===== config.mk =====
export PLATFORM = ihp-sg13g2
export DESIGN_NAME = uart_rx_oversampled_flat
export DESIGN_NICKNAME = d
export VERILOG_FILES = /design/src/rtl/uart_pkg.sv /design/src/rtl/uart_rx_oversampled_if.sv /design/src/rtl/uart_baud_tick.sv /design/src/rtl/uart_rx_oversampled.sv /design/src/flat_wrapper.sv
export SDC_FILE = /design/constraint.sdc
export NUM_CORES = 1
export LEC_CHECK = 0
export BUFFER_PORTS_ARGS = -buffer_cell sg13g2_buf_2
export CAP_MARGIN = 25
export CELL_PAD_IN_SITES_DETAIL_PLACEMENT = 1
export CELL_PAD_IN_SITES_GLOBAL_PLACEMENT = 1
export CORE_ASPECT_RATIO = 0.7
export CORE_MARGIN = 35
export CORE_UTILIZATION = 52
export DETAILED_ROUTE_END_ITERATION = 7
export PLACE_DENSITY = 0.88
export SYNTH_ARGS = -nofsm -noshare
export SYNTH_HDL_FRONTEND = slang
export SYNTH_SLANG_ARGS = --single-unit

===== constraint.sdc =====
create_clock -name clk -period 2.8 [get_ports clk]
set_input_delay 0.14 -clock clk [delete_from_list [all_inputs] [get_ports clk]]
set_output_delay 0.14 -clock clk [all_outputs]
set_load 0.03 [all_outputs]

===== src/rtl/uart_pkg.sv =====
// Shared state encoding, frame constants and helpers for the oversampled UART receiver.
package uart_pkg;

  localparam int DATA_BITS = 8;

  localparam logic [2:0] ST_IDLE  = 3'd0;
  localparam logic [2:0] ST_START = 3'd1;
  localparam logic [2:0] ST_DATA  = 3'd2;
  localparam logic [2:0] ST_STOP  = 3'd3;
  localparam logic [2:0] ST_BREAK = 3'd4;

  typedef enum logic [2:0] {
    RX_IDLE  = ST_IDLE,
    RX_START = ST_START,
    RX_DATA  = ST_DATA,
    RX_STOP  = ST_STOP,
    RX_BREAK = ST_BREAK
  } rx_state_e;

  function automatic int calc_tick_div(input int clock_rate, input int baud_rate,
                                       input int oversample);
    return clock_rate / (baud_rate * oversample);
  endfunction

  function automatic bit tick_cfg_ok(input int clock_rate, input int baud_rate,
                                     input int oversample);
    return (oversample >= 8) && ((oversample % 2) == 0) &&
           (calc_tick_div(clock_rate, baud_rate, oversample) >= 2);
  endfunction

  function automatic logic majority3(input logic a, input logic b, input logic c);
    return (a & b) | (a & c) | (b & c);
  endfunction

endpackage


===== src/rtl/uart_rx_oversampled_if.sv =====
// Receive-side bundle between the serial line front end and the host logic.
interface uart_rx_oversampled_if;
  logic       rxEn;
  logic       rxIn;
  logic       rxBusy;
  logic       rxDone;
  logic       rxErr;
  logic [7:0] rxOut;

  modport master (output rxEn, output rxIn,
                  input rxBusy, input rxDone, input rxErr, input rxOut);
  modport slave  (input rxEn, input rxIn,
                  output rxBusy, output rxDone, output rxErr, output rxOut);
endinterface


===== src/rtl/uart_baud_tick.sv =====
// Oversample strobe generator: one-clk tick every TICK_DIV clocks, realigned by restart.
module uart_baud_tick
  import uart_pkg::*;
#(
  parameter int CLOCK_RATE = 12000000,
  parameter int BAUD_RATE  = 9600,
  parameter int OVERSAMPLE = 16
) (
  input  logic clk,
  input  logic reset,
  input  logic restart,
  output logic tick
);

  localparam int TICK_DIV = calc_tick_div(CLOCK_RATE, BAUD_RATE, OVERSAMPLE);
  localparam int DIV_W    = $clog2(TICK_DIV);
  localparam logic [DIV_W-1:0] DIV_MAX = DIV_W'(TICK_DIV - 1);

  if (!tick_cfg_ok(CLOCK_RATE, BAUD_RATE, OVERSAMPLE)) begin : g_cfg_err
    $error("uart_baud_tick: need TICK_DIV >= 2 and an even OVERSAMPLE >= 8");
  end

  logic [DIV_W-1:0] div_q, div_d;

  // Next divider value: wraps at DIV_MAX, forced to zero on restart.
  always_comb begin
    if (restart || (div_q == DIV_MAX)) begin
      div_d = '0;
    end else begin
      div_d = div_q + 1'b1;
    end
  end

  // Divider register.
  always_ff @(posedge clk) begin
    if (reset) begin
      div_q <= '0;
    end else begin
      div_q <= div_d;
    end
  end

  assign tick = (div_q == DIV_MAX);

endmodule


===== src/rtl/uart_rx_oversampled.sv =====
// 8N1 UART receiver, LSB first, 16x oversampled with 2-of-3 mid-bit voting and framing checks.
module uart_rx_oversampled
  import uart_pkg::*;
#(
  parameter int CLOCK_RATE = 12000000,
  parameter int BAUD_RATE  = 9600,
  parameter int OVERSAMPLE = 16
) (
  input logic                  clk,
  input logic                  reset,
  uart_rx_oversampled_if.slave bus
);

  localparam int CNT_W = $clog2(OVERSAMPLE);
  localparam int BIT_W = $clog2(DATA_BITS);
  localparam logic [CNT_W-1:0] CNT_MAX  = CNT_W'(OVERSAMPLE - 1);
  localparam logic [CNT_W-1:0] VOTE_A   = CNT_W'(OVERSAMPLE / 2 - 1);
  localparam logic [CNT_W-1:0] VOTE_B   = CNT_W'(OVERSAMPLE / 2);
  localparam logic [CNT_W-1:0] VOTE_C   = CNT_W'(OVERSAMPLE / 2 + 1);
  localparam logic [BIT_W-1:0] LAST_BIT = BIT_W'(DATA_BITS - 1);

  logic                 sync1_q, sync2_q, prev_q;
  logic [2:0]           state_q, state_d;
  logic [CNT_W-1:0]     cnt_q, cnt_d, cnt_nx_s;
  logic [BIT_W-1:0]     bit_q, bit_d;
  logic [DATA_BITS-1:0] shreg_q, shreg_d;
  logic                 v0_q, v0_d, v1_q, v1_d;
  logic                 busy_q, busy_d, done_q, done_d, err_q, err_d;
  logic [DATA_BITS-1:0] out_q, out_d;
  logic                 tick_s, restart_s, fall_s, vote_now_s, vote_s;

  uart_baud_tick #(
    .CLOCK_RATE(CLOCK_RATE),
    .BAUD_RATE (BAUD_RATE),
    .OVERSAMPLE(OVERSAMPLE)
  ) u_tick (
    .clk    (clk),
    .reset  (reset),
    .restart(restart_s),
    .tick   (tick_s)
  );

  // Two-flop synchronizer plus edge-detect flop; idle-high preset avoids a false edge out of reset.
  always_ff @(posedge clk) begin
    if (reset) begin
      sync1_q <= 1'b1;
      sync2_q <= 1'b1;
      prev_q  <= 1'b1;
    end else begin
      sync1_q <= bus.rxIn;
      sync2_q <= sync1_q;
      prev_q  <= sync2_q;
    end
  end

  assign fall_s     = prev_q & ~sync2_q;
  assign cnt_nx_s   = (cnt_q == CNT_MAX) ? '0 : cnt_q + 1'b1;
  assign vote_now_s = tick_s && (cnt_nx_s == VOTE_C);
  assign vote_s     = majority3(v0_q, v1_q, sync2_q);

  // Receive FSM: sample counter, vote capture, shift register and output pulses.
  always_comb begin
    state_d   = state_q;
    cnt_d     = cnt_q;
    bit_d     = bit_q;
    shreg_d   = shreg_q;
    v0_d      = v0_q;
    v1_d      = v1_q;
    busy_d    = busy_q;
    out_d     = out_q;
    done_d    = 1'b0;
    err_d     = 1'b0;
    restart_s = 1'b0;
    if (!bus.rxEn) begin
      state_d = ST_IDLE;
      busy_d  = 1'b0;
      cnt_d   = '0;
      bit_d   = '0;
    end else begin
      if (tick_s) begin
        cnt_d = cnt_nx_s;
        if (cnt_nx_s == VOTE_A) begin
          v0_d = sync2_q;
        end else if (cnt_nx_s == VOTE_B) begin
          v1_d = sync2_q;
        end else begin
          v0_d = v0_q;
        end
      end else begin
        cnt_d = cnt_q;
      end
      case (state_q)
        ST_IDLE: begin
          if (fall_s) begin
            state_d   = ST_START;
            busy_d    = 1'b1;
            restart_s = 1'b1;
            cnt_d     = '0;
          end else begin
            state_d = ST_IDLE;
          end
        end
        ST_START: begin
          if (vote_now_s) begin
            if (vote_s) begin
              state_d = ST_IDLE;
              busy_d  = 1'b0;
            end else begin
              state_d = ST_DATA;
              bit_d   = '0;
            end
          end else begin
            state_d = ST_START;
          end
        end
        ST_DATA: begin
          if (vote_now_s) begin
            shreg_d = {vote_s, shreg_q[DATA_BITS-1:1]};
            if (bit_q == LAST_BIT) begin
              state_d = ST_STOP;
            end else begin
              bit_d = bit_q + 1'b1;
            end
          end else begin
            state_d = ST_DATA;
          end
        end
        ST_STOP: begin
          if (vote_now_s) begin
            busy_d = 1'b0;
            if (vote_s) begin
              out_d   = shreg_q;
              done_d  = 1'b1;
              state_d = ST_IDLE;
            end else begin
              err_d   = 1'b1;
              state_d = ST_BREAK;
              cnt_d   = '0;
            end
          end else begin
            state_d = ST_STOP;
          end
        end
        ST_BREAK: begin
          // Any low sample restarts the one-bit-time high qualification.
          if (!sync2_q) begin
            cnt_d = '0;
          end else if (tick_s) begin
            if (cnt_q == CNT_MAX) begin
              state_d = ST_IDLE;
              cnt_d   = '0;
            end else begin
              cnt_d = cnt_q + 1'b1;
            end
          end else begin
            cnt_d = cnt_q;
          end
        end
        default: begin
          state_d = ST_IDLE;
          busy_d  = 1'b0;
        end
      endcase
    end
  end

  // State and output registers.
  always_ff @(posedge clk) begin
    if (reset) begin
      state_q <= ST_IDLE;
      cnt_q   <= '0;
      bit_q   <= '0;
      shreg_q <= '0;
      v0_q    <= 1'b1;
      v1_q    <= 1'b1;
      busy_q  <= 1'b0;
      done_q  <= 1'b0;
      err_q   <= 1'b0;
      out_q   <= '0;
    end else begin
      state_q <= state_d;
      cnt_q   <= cnt_d;
      bit_q   <= bit_d;
      shreg_q <= shreg_d;
      v0_q    <= v0_d;
      v1_q    <= v1_d;
      busy_q  <= busy_d;
      done_q  <= done_d;
      err_q   <= err_d;
      out_q   <= out_d;
    end
  end

  assign bus.rxBusy = busy_q;
  assign bus.rxDone = done_q;
  assign bus.rxErr  = err_q;
  assign bus.rxOut  = out_q;

endmodule

===== src/flat_wrapper.sv =====
// flat-port wrapper written by rule: the top's interface ports become plain ports
module uart_rx_oversampled_flat import uart_pkg::*;
#(
  parameter int CLOCK_RATE = 12000000,
  parameter int BAUD_RATE  = 9600,
  parameter int OVERSAMPLE = 16
)
  (clk, reset, bus_rxEn, bus_rxIn, bus_rxBusy, bus_rxDone, bus_rxErr, bus_rxOut);
  uart_rx_oversampled_if bus_i ();
  input logic clk;
  input logic reset;
  input wire logic [$bits(bus_i.rxEn)-1:0] bus_rxEn;
  input wire logic [$bits(bus_i.rxIn)-1:0] bus_rxIn;
  output wire logic [$bits(bus_i.rxBusy)-1:0] bus_rxBusy;
  output wire logic [$bits(bus_i.rxDone)-1:0] bus_rxDone;
  output wire logic [$bits(bus_i.rxErr)-1:0] bus_rxErr;
  output wire logic [$bits(bus_i.rxOut)-1:0] bus_rxOut;
  assign bus_i.rxEn = bus_rxEn;
  assign bus_i.rxIn = bus_rxIn;
  assign bus_rxBusy = bus_i.rxBusy;
  assign bus_rxDone = bus_i.rxDone;
  assign bus_rxErr = bus_i.rxErr;
  assign bus_rxOut = bus_i.rxOut;
  uart_rx_oversampled #(.CLOCK_RATE(CLOCK_RATE), .BAUD_RATE(BAUD_RATE), .OVERSAMPLE(OVERSAMPLE)) u_core (.clk(clk), .reset(reset), .bus(bus_i));
endmodule

---- After elaboration in Yosys (flattened, before gate mapping) ----
Cells that the tools add are included.
cells by class
  $add $sub $neg .......................... 3
  multipliers ............................. 0
  divide/modulo/power cells ............... 0
  magnitude comparators ................... 0
  equality and inequality tests ........... 21
  shift-type cells ........................ 0
  mux-type cells .......................... 33
  bitwise gates (word level) .............. 12
  reduce and logical (&&, ||, !) cells .... 15
operator list
  kind                                                             number
  3-bit two-way mux                                                11
  4-bit two-way mux                                                6
  2-bit by 1-bit != test with 1-bit output, second input constant  8
  3-bit case mux with 5 select lines                               1
  4-bit == test, second input constant                             3
  4-bit case mux with 3 select lines                               1
  4-bit AND reduction                                              3
  1-bit two-way mux                                                10
  5-bit AND reduction                                              2
  7-bit by 1-bit adder with 7-bit output, second input constant    1
  7-bit == test, second input constant                             1
  3-bit by 2-bit == test with 1-bit output, second input constant  2
  3-bit == test, second input constant                             2
  1-bit inverter                                                   6
  3-bit case mux with 2 select lines                               1
  3-bit AND reduction                                              2
  2-bit OR reduction                                               3
  4-bit by 1-bit adder with 4-bit output, second input constant    1
  1-bit bitwise AND                                                4
  4-bit by 3-bit == test with 1-bit output, second input constant  1
  2-bit two-way mux                                                2
  2-bit != test, second input constant                             2
  1-bit case mux with 4 select lines                               1
  4-bit OR reduction                                               1
  8 further kinds                                                  9
word-level totals
  flip-flop bits (word level) ............. 41
  bits in latches ......................... 0
  bits in writable memories ............... 0
  memory bits (read-only) ................. 0
  input bits .............................. 4
  output and inout port bits .............. 11
  word-level logic and storage cells ...... 98
  memories kept ........................... 0

---- Longest topological paths before layout ----
Gate-level depths: netlist of the first run.
  word-level depth ........................ 7
  gate-level depth with buffers ........... 7

---- Cells and area by module ----
A second synthesis of the first run with hierarchy kept.
second synthesis, totals
  cells, all modules ...................... 225
  area total of the unflattened synthesis .. 3,810.2 µm²
modules (own cells, without submodules)
  module               instances  cells an instance  area each (µm²)
  uart_rx_oversampled  1          184                3,142.5
  uart_baud_tick       1          41                 667.7

---- Worst setup path before layout of the first run ----
Ideal clock, no wire load.
  kind .................................... register to register
  start ................................... register u_core.u_tick.div_q[0]
  end ..................................... register u_core.state_q[2]
  setup time .............................. 138 ps
  arrival time ............................ 1,019 ps
  required time ........................... 2,662 ps
  setup slack ............................. 1,643 ps
  cell stages (with the launch flop) ...... 7
  buffers on the path ..................... 1
  clock period less this slack ............ 1,157 ps
  cell sequence ........................... dfrbpq_1 -> nand3b_1 -> nor3_2 -> buf_8 -> nand4_1 -> or2_1 -> a221oi_1
on the way
  word-level cells in the longest chain between the ends .. 4
  elaborated cells on any way between the ends .. 8
RTL lines
  what                                                                       RTL line                    source
  start, declared                                                            uart_baud_tick.sv:23        logic [DIV_W-1:0] div_q, div_d;
  start signal, assigned                                                     uart_baud_tick.sv:39        div_q <= div_d;
  7-bit == test (*)                                                          uart_baud_tick.sv:43        assign tick = (div_q == DIV_MAX);
  1-bit logical AND                                                          uart_rx_oversampled.sv:58   assign vote_now_s = tick_s && (cnt_nx_s == VOTE_C);
  3-bit two-way mux (tied with other cells)                                  uart_rx_oversampled.sv:129  if (vote_now_s) begin
  3-bit case mux with 5 select lines or 4-bit AND reduction (tied branches)  -
  end signal, assigned                                                       uart_rx_oversampled.sv:181  state_q <= state_d;
  end, declared                                                              uart_rx_oversampled.sv:23   logic [2:0] state_q, state_d;
Every way passes the cells marked *; elsewhere a longest branch is shown, timed or not.
A chain may end at the register's enable or synchronous reset.

---- Worst setup path in the final report of the first run ----
  start ................................... register u_core.state_q[1]
  end ..................................... register u_core.shreg_q[5]
on the way
  word-level cells in the longest chain between the ends .. 2
RTL lines
  what                                      RTL line                    source
  3-bit by 2-bit == test with 1-bit output  uart_rx_oversampled.sv:92   case (state_q)
  3-bit AND reduction (no source line)      -
  end signal, assigned                      uart_rx_oversampled.sv:184  shreg_q <= shreg_d;
  end, declared                             uart_rx_oversampled.sv:26   logic [DATA_BITS-1:0] shreg_q, shreg_d;
No other way between the ends.

==> metrics.md, run 1 <==
| Metric | Value |
|---|---|
| Worst hold path class | `input port to flop` |
| Post-Synthesis Cells | `~210` |
| CP endpoint kind | `flop` |
| Leading area contributor after synthesis | `dfrbpq_1` |
| WL per Instance | `between 20 and 25 um` |
| NumNets Final | `between 200 and 300` |
| # diodes | `0` |
| Setup bufs post-CTS | `0` |
| Commonest non-fill, non-tap cells in the layout | `dfrbpq_1, tiehi, nand2_1` |
| Post-CTS resize count | `0` |
| Syn avg cell area | `17.6 sq um` |
| Syn Std Cell Area | `0.00362 sq mm` |
| H-Tree Depth | `3` |
| CTS root buf | `buf_4` |
| Crit-path cells | `inv_1, nor3_1, nand4_1, mux2_1, nor2b_1` |
| Max VDD drop | `0.00210 V` |
| Vias in the first global route | `between 1500 and 2000` |
| Area of the multi-input gates | `approximately 0.0015 sq mm` |
| TritonCTS Sinks | `41` |
| Worst-Skew Late Latency | `230 ps` |
| Die H | `about 140 um` |
| WL final | `5.87 mm` |
| DR iter-0 viols | `57` |
| End point of the worst hold path | `u_core.sync1_q$_SDFF_PP1_` |
| Metal2 Routed Length | `between 2 and 3 mm` |
| Startpoint class of the critical path | `flop` |
| Detailed Routing Iterations Pass 1 | `4` |
| CP peak stage delay | `570 ps` |
| Core area | `approximately 0.0064 sq mm` |
| Most area-consuming cells after synthesis | `dfrbpq_1, mux2_1, nand2_1` |
| Crit Reg-Reg Startpoint | `u_core.state_q[1]$_SDFFE_PP0P_` |
| Fmax | `slightly below 600 MHz` |
| Metal3 wire length | `2.79 mm` |
| Final Cycle Share | `0.599` |
| Synthesis-to-finish area growth | `15.5%` |
| Routability cong. | `between 0.4 and 0.5` |
| Congestion Overflow GR | `0` |
| Final Max Slew Viols | `0` |
| Total track usage | `0.0356` |
| Final instance area | `0.00418 sq mm` |
| Critical Path RT | `~2900 ps` |
| Total design power | `between 1000 and 1500 uW` |
| Initial antenna violation count | `0` |
| Hold-critical path depth | `2` |
| CTS buffer count | `9` |
| # hold bufs at CTS | `0` |
| CP max-delay cell | `nand4_1` |
| Pwr Density | `between 200 and 300 mW/mm^2` |
| Clk pin slew, worst setup/hold paths | `40 ps` |
| Leakage | `0.122 uW` |
| Post-synthesis sequential area ratio | `0.555` |
| Vias per inst | `~5.4` |
| DRC | `0` |
| Final ANT Viol Nets | `0` |
| Share of layout cells above drive strength 1 | `0.0912` |
| Hold_sp | `bus_rxIn` |
| RSZ-0062 raised after global routing | `no` |
| Setup violators final | `0` |
| Max-cap viol count | `0` |
| Vias | `1475` |
| WHS | `between 70 and 80 ps` |
| IO buf count | `14` |
| Max-fanout violation count | `0` |
| CP Class | `flop to flop` |
| Clock Path Buffers | `2` |
| Die width | `170 um` |
| Worst path bufs/invs | `1` |
| Family with the most delay on the worst path | `simple AND/OR/NAND/NOR gates` |
| I/O Pins | `15` |
| Cell variety after synth | `28` |
| DP HPWL | `between 4 and 5 mm` |
| WP data arrival | `around 1800 ps` |
| R2R depth | `5` |
| Setup TNS | `0 ps` |
| Share of the synthesized area in the top cell type | `0.555` |
| Clock skew | `3.39 ps` |
| Ys Warns | `1` |
| Slew HR | `0.769` |
| TritonCTS clock tree | `done` |
| FF-to-FF End | `u_core.shreg_q[5]$_SDFFE_PP0P_` |
| Number of synthesized register bits | `41` |
| First-pass GRT wire length | `9.54 mm` |
| Row Count | `17` |
| Metal4 routed WL | `between 90 and 100 um` |
| Largest net degree at the start of global routing | `9` |
| Well Taps | `0` |
| Max FO, Critical Path | `8` |
| Placed cell area | `around 0.004 sq mm` |
| Reg area | `~0.002 sq mm` |
| Reg2reg setup slack | `1120 ps` |
| Fin. Hold Viols | `0` |
| Crit path time final | `approximately 1700 ps` |
| Area of the die | `~0.024 sq mm` |
| Status | `complete, no violations` |
| FILL cells | `434` |
| Starting Density | `0.566` |
| Worst Max-Slew Pin Slew | `between 500 and 600 ps` |
-- through the flow --
stage                     cells  utilization  setup WS, ps
after CTS                   274        0.654          1100
final                       274        0.654          1120
after floorplan             245            -          1640
after global routing        274        0.654           981
after global placement      258        0.628          1150
after detailed placement    258        0.628          1120
-- area by class of cell --
cell class | count | share of cell area
sequential | 41 | 0.481
multi-input combinational | 146 | 0.353
tie | 41 | 0.0712
timing repair buffer | 21 | 0.0426
clock buffer | 9 | 0.0313
inverter | 9 | 0.0117
clock inverter | 7 | 0.00912
-- cells by family after synthesis --
logic type      Yosys count  share of synthesized area
simple gates             99                      0.241
buf+inv                  17                     0.0346
compound gates           26                     0.0717
flops                    41                      0.555
mux                      11                     0.0552
other cells               1                    0.00201
xor+xnor                 10                     0.0401
-- per-layer routing --
metal,up-vias,global-route usage,share of wire
Metal5,-,0,0.0060
Metal4,2,0,0.016
Metal2,631,0.0798,0.50
Metal1,818,-,-
Metal3,24,0.0641,0.47
-- registers in the layout, indices dropped and copies added, names as in the netlist, 3 cells and up --
name and count:
u_core.state_q 3, u_core.shreg_q 8, u_core.cnt_q 4, u_core.bus.rxOut 8, u_core.bit_q 3, u_core.u_tick.div_q 7
-- synthesized netlist by cell type --
| cell | number |
|---|---|
| a21o_1 | 3 |
| a21oi_1 | 13 |
| a221oi_1 | 2 |
| a22oi_1 | 1 |
| and2_1 | 3 |
| and4_1 | 1 |
| buf_1 | 6 |
| buf_2 | 1 |
| buf_8 | 1 |
| dfrbpq_1 | 41 |
| inv_1 | 9 |
| mux2_1 | 11 |
| nand2_1 | 27 |
| nand2b_1 | 2 |
| nand3_1 | 13 |
| nand3b_1 | 4 |
| nand4_1 | 5 |
| nor2_1 | 17 |
| nor2b_1 | 10 |
| nor3_1 | 6 |
| nor3_2 | 1 |
| nor4_1 | 2 |
| nor4_2 | 1 |
| o21ai_1 | 7 |
| or2_1 | 7 |
| tiehi | 1 |
| xnor2_1 | 5 |
| xor2_1 | 5 |
-- worst max-delay path by stage --
stage / start / to / depth (start not counted)
after floorplan: u_core.u_tick.div_q[0]$_SDFF_PP0_ / u_core.state_q[2]$_SDFFE_PP0P_ / 6
after global placement: u_core.state_q[1]$_SDFFE_PP0P_ / u_core.shreg_q[1]$_SDFFE_PP0P_ / 5
after detailed placement: u_core.state_q[1]$_SDFFE_PP0P_ / u_core.shreg_q[5]$_SDFFE_PP0P_ / 5
after CTS: u_core.state_q[1]$_SDFFE_PP0P_ / u_core.shreg_q[5]$_SDFFE_PP0P_ / 5
after global routing: u_core.state_q[1]$_SDFFE_PP0P_ / u_core.shreg_q[5]$_SDFFE_PP0P_ / 5
final: u_core.state_q[1]$_SDFFE_PP0P_ / u_core.shreg_q[5]$_SDFFE_PP0P_ / 5
-- power breakdown --
group | total [uW] | switching, uW | internal, uW
logic | 24.8 | 17.7 | 7.12
registers | 792 | 3.81 | 788
clock network | 257 | 131 | 125
total | 1070 | 153 | 921
No activity file was read; power rests on OpenSTA's default activity.
==> inputs of run 2 (changes only) <==
--- a/config.mk
+++ b/config.mk
@@ -11,9 +11,9 @@
 export CELL_PAD_IN_SITES_GLOBAL_PLACEMENT = 1
 export CORE_ASPECT_RATIO = 0.7
 export CORE_MARGIN = 35
-export CORE_UTILIZATION = 52
+export CORE_UTILIZATION = 48
 export DETAILED_ROUTE_END_ITERATION = 7
-export PLACE_DENSITY = 0.88
+export PLACE_DENSITY = 0.82
 export SYNTH_ARGS = -nofsm -noshare
 export SYNTH_HDL_FRONTEND = slang
 export SYNTH_SLANG_ARGS = --single-unit
==> constraint.sdc (replaced) <==
create_clock -name clk -period 1.56 [get_ports clk]
set_input_delay 0.078 -clock clk [delete_from_list [all_inputs] [get_ports clk]]
set_output_delay 0.078 -clock clk [all_outputs]
set_load 0.03 [all_outputs]
==> run 2 against run 1 <==
Net effect: setup slack got worse by 960 ps; final cell count up 2.6%; largest cell class unchanged; sequential power increased by 79%; highest routed layer is now Metal4; maximum frequency grew 20%; register-to-register slack got worse by 960 ps; clock power increased by 82%; routed wire length is 8.2% higher.
==> metrics.md, run 2 (same netlist as run 1, synthesis figures left out) <==
| Metric | Value |
|---|---|
| Status | `complete, no violations` |
| Vias in the first global route | `approximately 1700` |
| Crit path time final | `approximately 1400 ps` |
| Worst-Skew Late Latency | `between 200 and 250 ps` |
| Final Cycle Share | `0.893` |
| CP endpoint kind | `flop` |
| NumNets Final | `280` |
| Vias | `between 1500 and 2000` |
| Total track usage | `0.0362` |
| Critical Path RT | `around 1700 ps` |
| Slew HR | `0.880` |
| Starting Density | `0.513` |
| Die H | `143 um` |
| Well Taps | `0` |
| Fin util | `0.601` |
| Row Count | `18` |
| Clock Path Buffers | `2` |
| Initial antenna violation count | `0` |
| Metal2 Routed Length | `between 3 and 4 mm` |
| Startpoint class of the critical path | `flop` |
| Post-CTS resize count | `0` |
| Detailed Routing Iterations Pass 1 | `4` |
| Metal4 routed WL | `between 30 and 40 um` |
| Synthesis-to-finish area growth | `17.2%` |
| Commonest non-fill, non-tap cells in the layout | `dfrbpq_1, tiehi, nand2_1` |
| I/O Pins | `15` |
| Leakage | `around 0.16 uW` |
| Area of the die | `about 0.025 sq mm` |
| CP Class | `flop to flop` |
| Clk pin slew, worst setup/hold paths | `~50 ps` |
| WHS | `38.1 ps` |
| TritonCTS clock tree | `done` |
| RSZ-0062 raised after global routing | `no` |
| WL final | `6.35 mm` |
| Congestion Overflow GR | `0` |
| Largest net degree at the start of global routing | `9` |
| Clock skew | `around 5.6 ps` |
| IO buf count | `14` |
| TritonCTS Sinks | `41` |
| DP HPWL | `a little over 5 mm` |
| Max-cap viol count | `0` |
| FILL cells | `between 400 and 500` |
| Die width | `about 170 um` |
| DRC | `0` |
| Routability cong. | `between 0.4 and 0.5` |
| Worst Max-Slew Pin Slew | `between 300 and 400 ps` |
| Setup bufs post-CTS | `0` |
| Vias per inst | `~5.5` |
| Pwr Density | `457 mW/mm^2` |
| Final Max Slew Viols | `0` |
| Max FO, Critical Path | `8` |
| H-Tree Depth | `3` |
| Setup TNS | `0 ps` |
| CTS root buf | `buf_4` |
| First-pass GRT wire length | `10.2 mm` |
| Reg area | `0.00201 sq mm` |
| # hold bufs at CTS | `0` |
| Final ANT Viol Nets | `0` |
| Area of the multi-input gates | `0.00148 sq mm` |
| Max VDD drop | `between 0.003 and 0.004 V` |
| Worst hold path class | `input port to flop` |
| WP data arrival | `between 1000 and 1500 ps` |
| # diodes | `0` |
| Fmax | `718 MHz` |
| Fin. Hold Viols | `0` |
| CTS buffer count | `9` |
| Max-fanout violation count | `0` |
| WL per Instance | `22.6 um` |
| DR iter-0 viols | `71` |
| Metal3 wire length | `between 3 and 4 mm` |
| Core area | `about 0.0071 sq mm` |
| Share of layout cells above drive strength 1 | `0.0890` |
| Setup violators final | `0` |
==> run 2: cell count changes in the layout (fill, tap and decap cells not counted) <==
cell / delta
dlygate4sd3_1: +1
buf_1: +6
==> run 2: final timing paths <==
kind	startpoint	end	slack, ps	cells after the start
setup / recovery	u_core.u_tick.div_q[0]$_SDFF_PP0_	u_core.shreg_q[7]$_SDFFE_PP0P_	170	6
hold / removal	reset	u_core.shreg_q[7]$_SDFFE_PP0P_	40	2
setup reg to reg	u_core.u_tick.div_q[0]$_SDFF_PP0_	u_core.shreg_q[7]$_SDFFE_PP0P_	170	6
hold reg to reg	u_core.sync1_q$_SDFF_PP1_	u_core.sync2_q$_SDFF_PP1_	300	1
==> run 2: per-layer routing <==
metal | share of wire | track usage
Metal2 | 0.51 | 0.0828
Metal5 | 0 | 0
Metal4 | 0.0057 | 0
Metal3 | 0.48 | 0.0642
==> run 2: area by class of cell <==
class                      instances  share of cell area
clock buffer                       9              0.0308
multi-input combinational        146               0.348
clock inverter                     7             0.00899
timing repair buffer              28              0.0561
inverter                           9              0.0116
tie                               41              0.0702
sequential                        41               0.474
==> run 2: where the power goes <==
group          switching [uW]  internal, uW
sequential               7.25          1410
clock                     242           225
combinational            34.1          14.5
==> run 2: worst max-delay path, cell delays in order (launching register included) <==
cell and delay [ps]:
dfrbpq_1 230, nand3b_1 150, nor3_2 230, nand4_1 160
buf_1 220, mux2_1 180, nor2b_1 100
==> run 2: metrics by stage <==
stage | setup slack, ps | cells | area (sq um) | power [uW]
floorplan | 403 | 245 | 3910 | 1470
global placement | 261 | 264 | 4050 | 1480
detailed placement | 180 | 264 | 4050 | 1480
CTS | 169 | 280 | 4220 | 1950
global route | 74.6 | 281 | 4240 | 2000
finish | 167 | 281 | 4240 | 1940
==> inputs of run 3 (changes only) <==
--- a/config.mk
+++ b/config.mk
@@ -5,13 +5,14 @@
 export SDC_FILE = /design/constraint.sdc
 export NUM_CORES = 1
 export LEC_CHECK = 0
+export ABC_AREA = 1
 export BUFFER_PORTS_ARGS = -buffer_cell sg13g2_buf_2
 export CAP_MARGIN = 25
 export CELL_PAD_IN_SITES_DETAIL_PLACEMENT = 1
 export CELL_PAD_IN_SITES_GLOBAL_PLACEMENT = 1
 export CORE_ASPECT_RATIO = 0.7
 export CORE_MARGIN = 35
-export CORE_UTILIZATION = 48
+export CORE_UTILIZATION = 47
 export DETAILED_ROUTE_END_ITERATION = 7
 export PLACE_DENSITY = 0.82
 export SYNTH_ARGS = -nofsm -noshare
==> run 3 against run 2 <==
Net effect: hold slack about the same; sequential power about the same; critical path type unchanged; first-iteration DRC count is 17% higher; design area is 0.73% lower; largest power group unchanged; highest routed layer unchanged; die area is 0.47% higher; power grew 0.37%.
==> metrics.md, run 3 <==
| Metric | Value |
|---|---|
| Syn Std Cell Area | `approximately 0.0036 sq mm` |
| Area of the die | `0.0249 sq mm` |
| Detailed Routing Iterations Pass 1 | `4` |
| Max VDD drop | `0.00670 V` |
| Worst path bufs/invs | `3` |
| Clock Path Buffers | `2` |
| Fin. Hold Viols | `0` |
| Fin util | `0.596` |
| Worst hold path class | `input port to flop` |
| DRC | `0` |
| Well Taps | `0` |
| TritonCTS Sinks | `41` |
| CP max-delay cell | `dfrbpq_1` |
| Crit path time final | `about 1500 ps` |
| R2R depth | `11` |
| # diodes | `0` |
| Leakage | `0.160 uW` |
| DP HPWL | `around 5 mm` |
| Routability cong. | `0.475` |
| Commonest non-fill, non-tap cells in the layout | `tiehi, dfrbpq_1, inv_1` |
| Post-synthesis sequential area ratio | `0.563` |
| Clk pin slew, worst setup/hold paths | `50 ps` |
| Fmax | `between 600 and 700 MHz` |
| CTS buffer count | `9` |
| Crit path depth | `11` |
| Total design power | `just under 2000 uW` |
| Most common cell after layout, fill and taps aside | `tiehi` |
| Share of layout cells above drive strength 1 | `0.114` |
| Vias per inst | `roughly 5.3` |
| Share of the synthesized area in the top cell type | `0.563` |
| Syn avg cell area | `roughly 16 sq um` |
| Final instance area | `0.00421 sq mm` |
| WL per Instance | `roughly 21 um` |
| Max-cap viol count | `0` |
| Hold-critical path depth | `2` |
| Max FO, Critical Path | `8` |
| Row Count | `18` |
| Total track usage | `0.0364` |
| Setup violators final | `0` |
| Initial antenna violation count | `0` |
| Pwr Density | `between 400 and 500 mW/mm^2` |
| Number of synthesized register bits | `41` |
| Clock skew | `4.29 ps` |
| Most area-consuming cells after synthesis | `dfrbpq_1, a21oi_1, o21ai_1` |
| Slew HR | `0.843` |
| Placed cell area | `roughly 0.004 sq mm` |
| DR iter-0 viols | `83` |
| WP data arrival | `between 1500 and 2000 ps` |
| Most common cell in the netlist | `dfrbpq_1` |
| Startpoint class of the critical path | `flop` |
| Final Instance Count excl. Fillers | `a little over 300` |
| IO buf count | `14` |
| Family with the most delay on the worst path | `simple AND/OR/NAND/NOR gates` |
| Cell variety after synth | `25` |
| Ys Warns | `1` |
| Congestion Overflow GR | `0` |
| Vias | `approximately 1600` |
| Status | `complete, no violations` |
| Final Max Slew Viols | `0` |
| Leading area contributor after synthesis | `dfrbpq_1` |
| Synthesis-to-finish area growth | `17.8%` |
| CTS root buf | `buf_4` |
| H-Tree Depth | `3` |
| TritonCTS clock tree | `done` |
| Worst Max-Slew Pin Slew | `a little under 400 ps` |
| Die H | `~140 um` |
| Final ANT Viol Nets | `0` |
| WL final | `about 6.5 mm` |
| Critical Path RT | `approximately 1700 ps` |
| CP peak stage delay | `240 ps` |
| CP Class | `flop to flop` |
| Cell mode on critical path | `nand2_1` |
| WHS | `a little under 40 ps` |
| First-pass GRT wire length | `roughly 10 mm` |
| Worst-Skew Late Latency | `about 230 ps` |
| CP endpoint kind | `flop` |
| Synth top cells by count | `dfrbpq_1, inv_1, a21oi_1, o21ai_1, nand2_1` |
| I/O Pins | `15` |
| Final Cycle Share | `0.948` |
| NumNets Final | `between 300 and 400` |
| Die width | `approximately 170 um` |
| Starting Density | `0.506` |
| Max-fanout violation count | `0` |
| Largest net degree at the start of global routing | `9` |
| Vias in the first global route | `1774` |
| Crit-path cells | `inv_1, nor2_1, nand2_1, nand2_1, nand3_1, buf_1, nor2b_2, nand2_2, buf_2, o21ai_1, a21oi_1` |
| Core area | `about 0.007 sq mm` |
| Primary FF master, synth | `dfrbpq_1` |
| Post-Synthesis Cells | `approximately 230` |
| Placed cell count | `~290` |
-- run 3: cell types whose count changed in the layout (fill, tap and decap cells not counted), moves of 11 or more --
cell,before,now
o21ai_1,7,26
inv_1,16,38
nor3_1,6,17
a21oi_1,13,26
mux2_1,11,0
-- run 3: logic make-up (layout without fill, tap and decap cells) --
logic type / after synthesis / after routing / synth area share
flip-flops: 41 / 41 / 0.563
buffers and inverters: 36 / 75 / 0.0671
other: 1 / 41 / 0.00203
AND/OR/NAND/NOR: 94 / 94 / 0.222
AO/OA/AOI/OAI: 54 / 54 / 0.139
XOR/XNOR: 2 / 2 / 0.00813
-- run 3: final cells by class --
class | count | area [sq um]
fillers | 506 | 2850
flip-flops and latches | 41 | 2010
multi-input cells | 150 | 1320
tie cells | 41 | 298
repair buffers | 26 | 227
inverters | 33 | 187
clock buffers | 9 | 131
clock inverters | 7 | 38.1
-- run 3: worst paths after layout --
path / start / endpoint / slack (ps)
setup / recovery: u_core.cnt_q[0]$_SDFF_PP0_ / u_core.shreg_q[1]$_SDFFE_PP0P_ / 80
hold / removal: reset / u_core.shreg_q[7]$_SDFFE_PP0P_ / 40
setup reg to reg: u_core.cnt_q[0]$_SDFF_PP0_ / u_core.shreg_q[1]$_SDFFE_PP0P_ / 80
hold reg to reg: u_core.sync1_q$_SDFF_PP1_ / u_core.sync2_q$_SDFF_PP1_ / 290
-- run 3: repair_timing --
item                                    CTS  global route
setup buffers                             0             2
hold buffers                              1             0
endpoints found under the hold margin     1             0
endpoints found under the setup margin    0            13
gates resized for setup                   0             3
-- run 3: worst register-to-register path, stage by stage (launching register included) --
cell and delay, ps:
dfrbpq_1 240, inv_1 70, nor2_1 90, nand2_1 90
nand2_1 60, nand3_1 160, buf_1 140, nor2b_2 90
nand2_2 110, buf_2 140, o21ai_1 110, a21oi_1 50
-- run 3: where the power goes --
| group | internal (uW) | switching [uW] |
|---|---|---|
| Sequential | 1410 | 4.63 |
| Combinational | 15.2 | 37.9 |
| Clock | 225 | 248 |
| Total | 1650 | 291 |
-- run 3: stage by stage --
step | setup WS [ps] | TNS [ps]
3_3_place_gp | 158 | 0
3_5_place_dp | 89.6 | 0
4_1_cts | 38.8 | 0
2_1_floorplan | 368 | 0
5_1_grt | -28.7 | -59.1
6_report | 81.1 | 0
-- run 3: metal layers --
layer,vias to the layer above,GRT usage,routed length (um)
Metal1,890,-,-
Metal5,-,0,0
Metal4,0,0,66
Metal2,734,0.0921,3580
Metal3,18,0.0577,2840
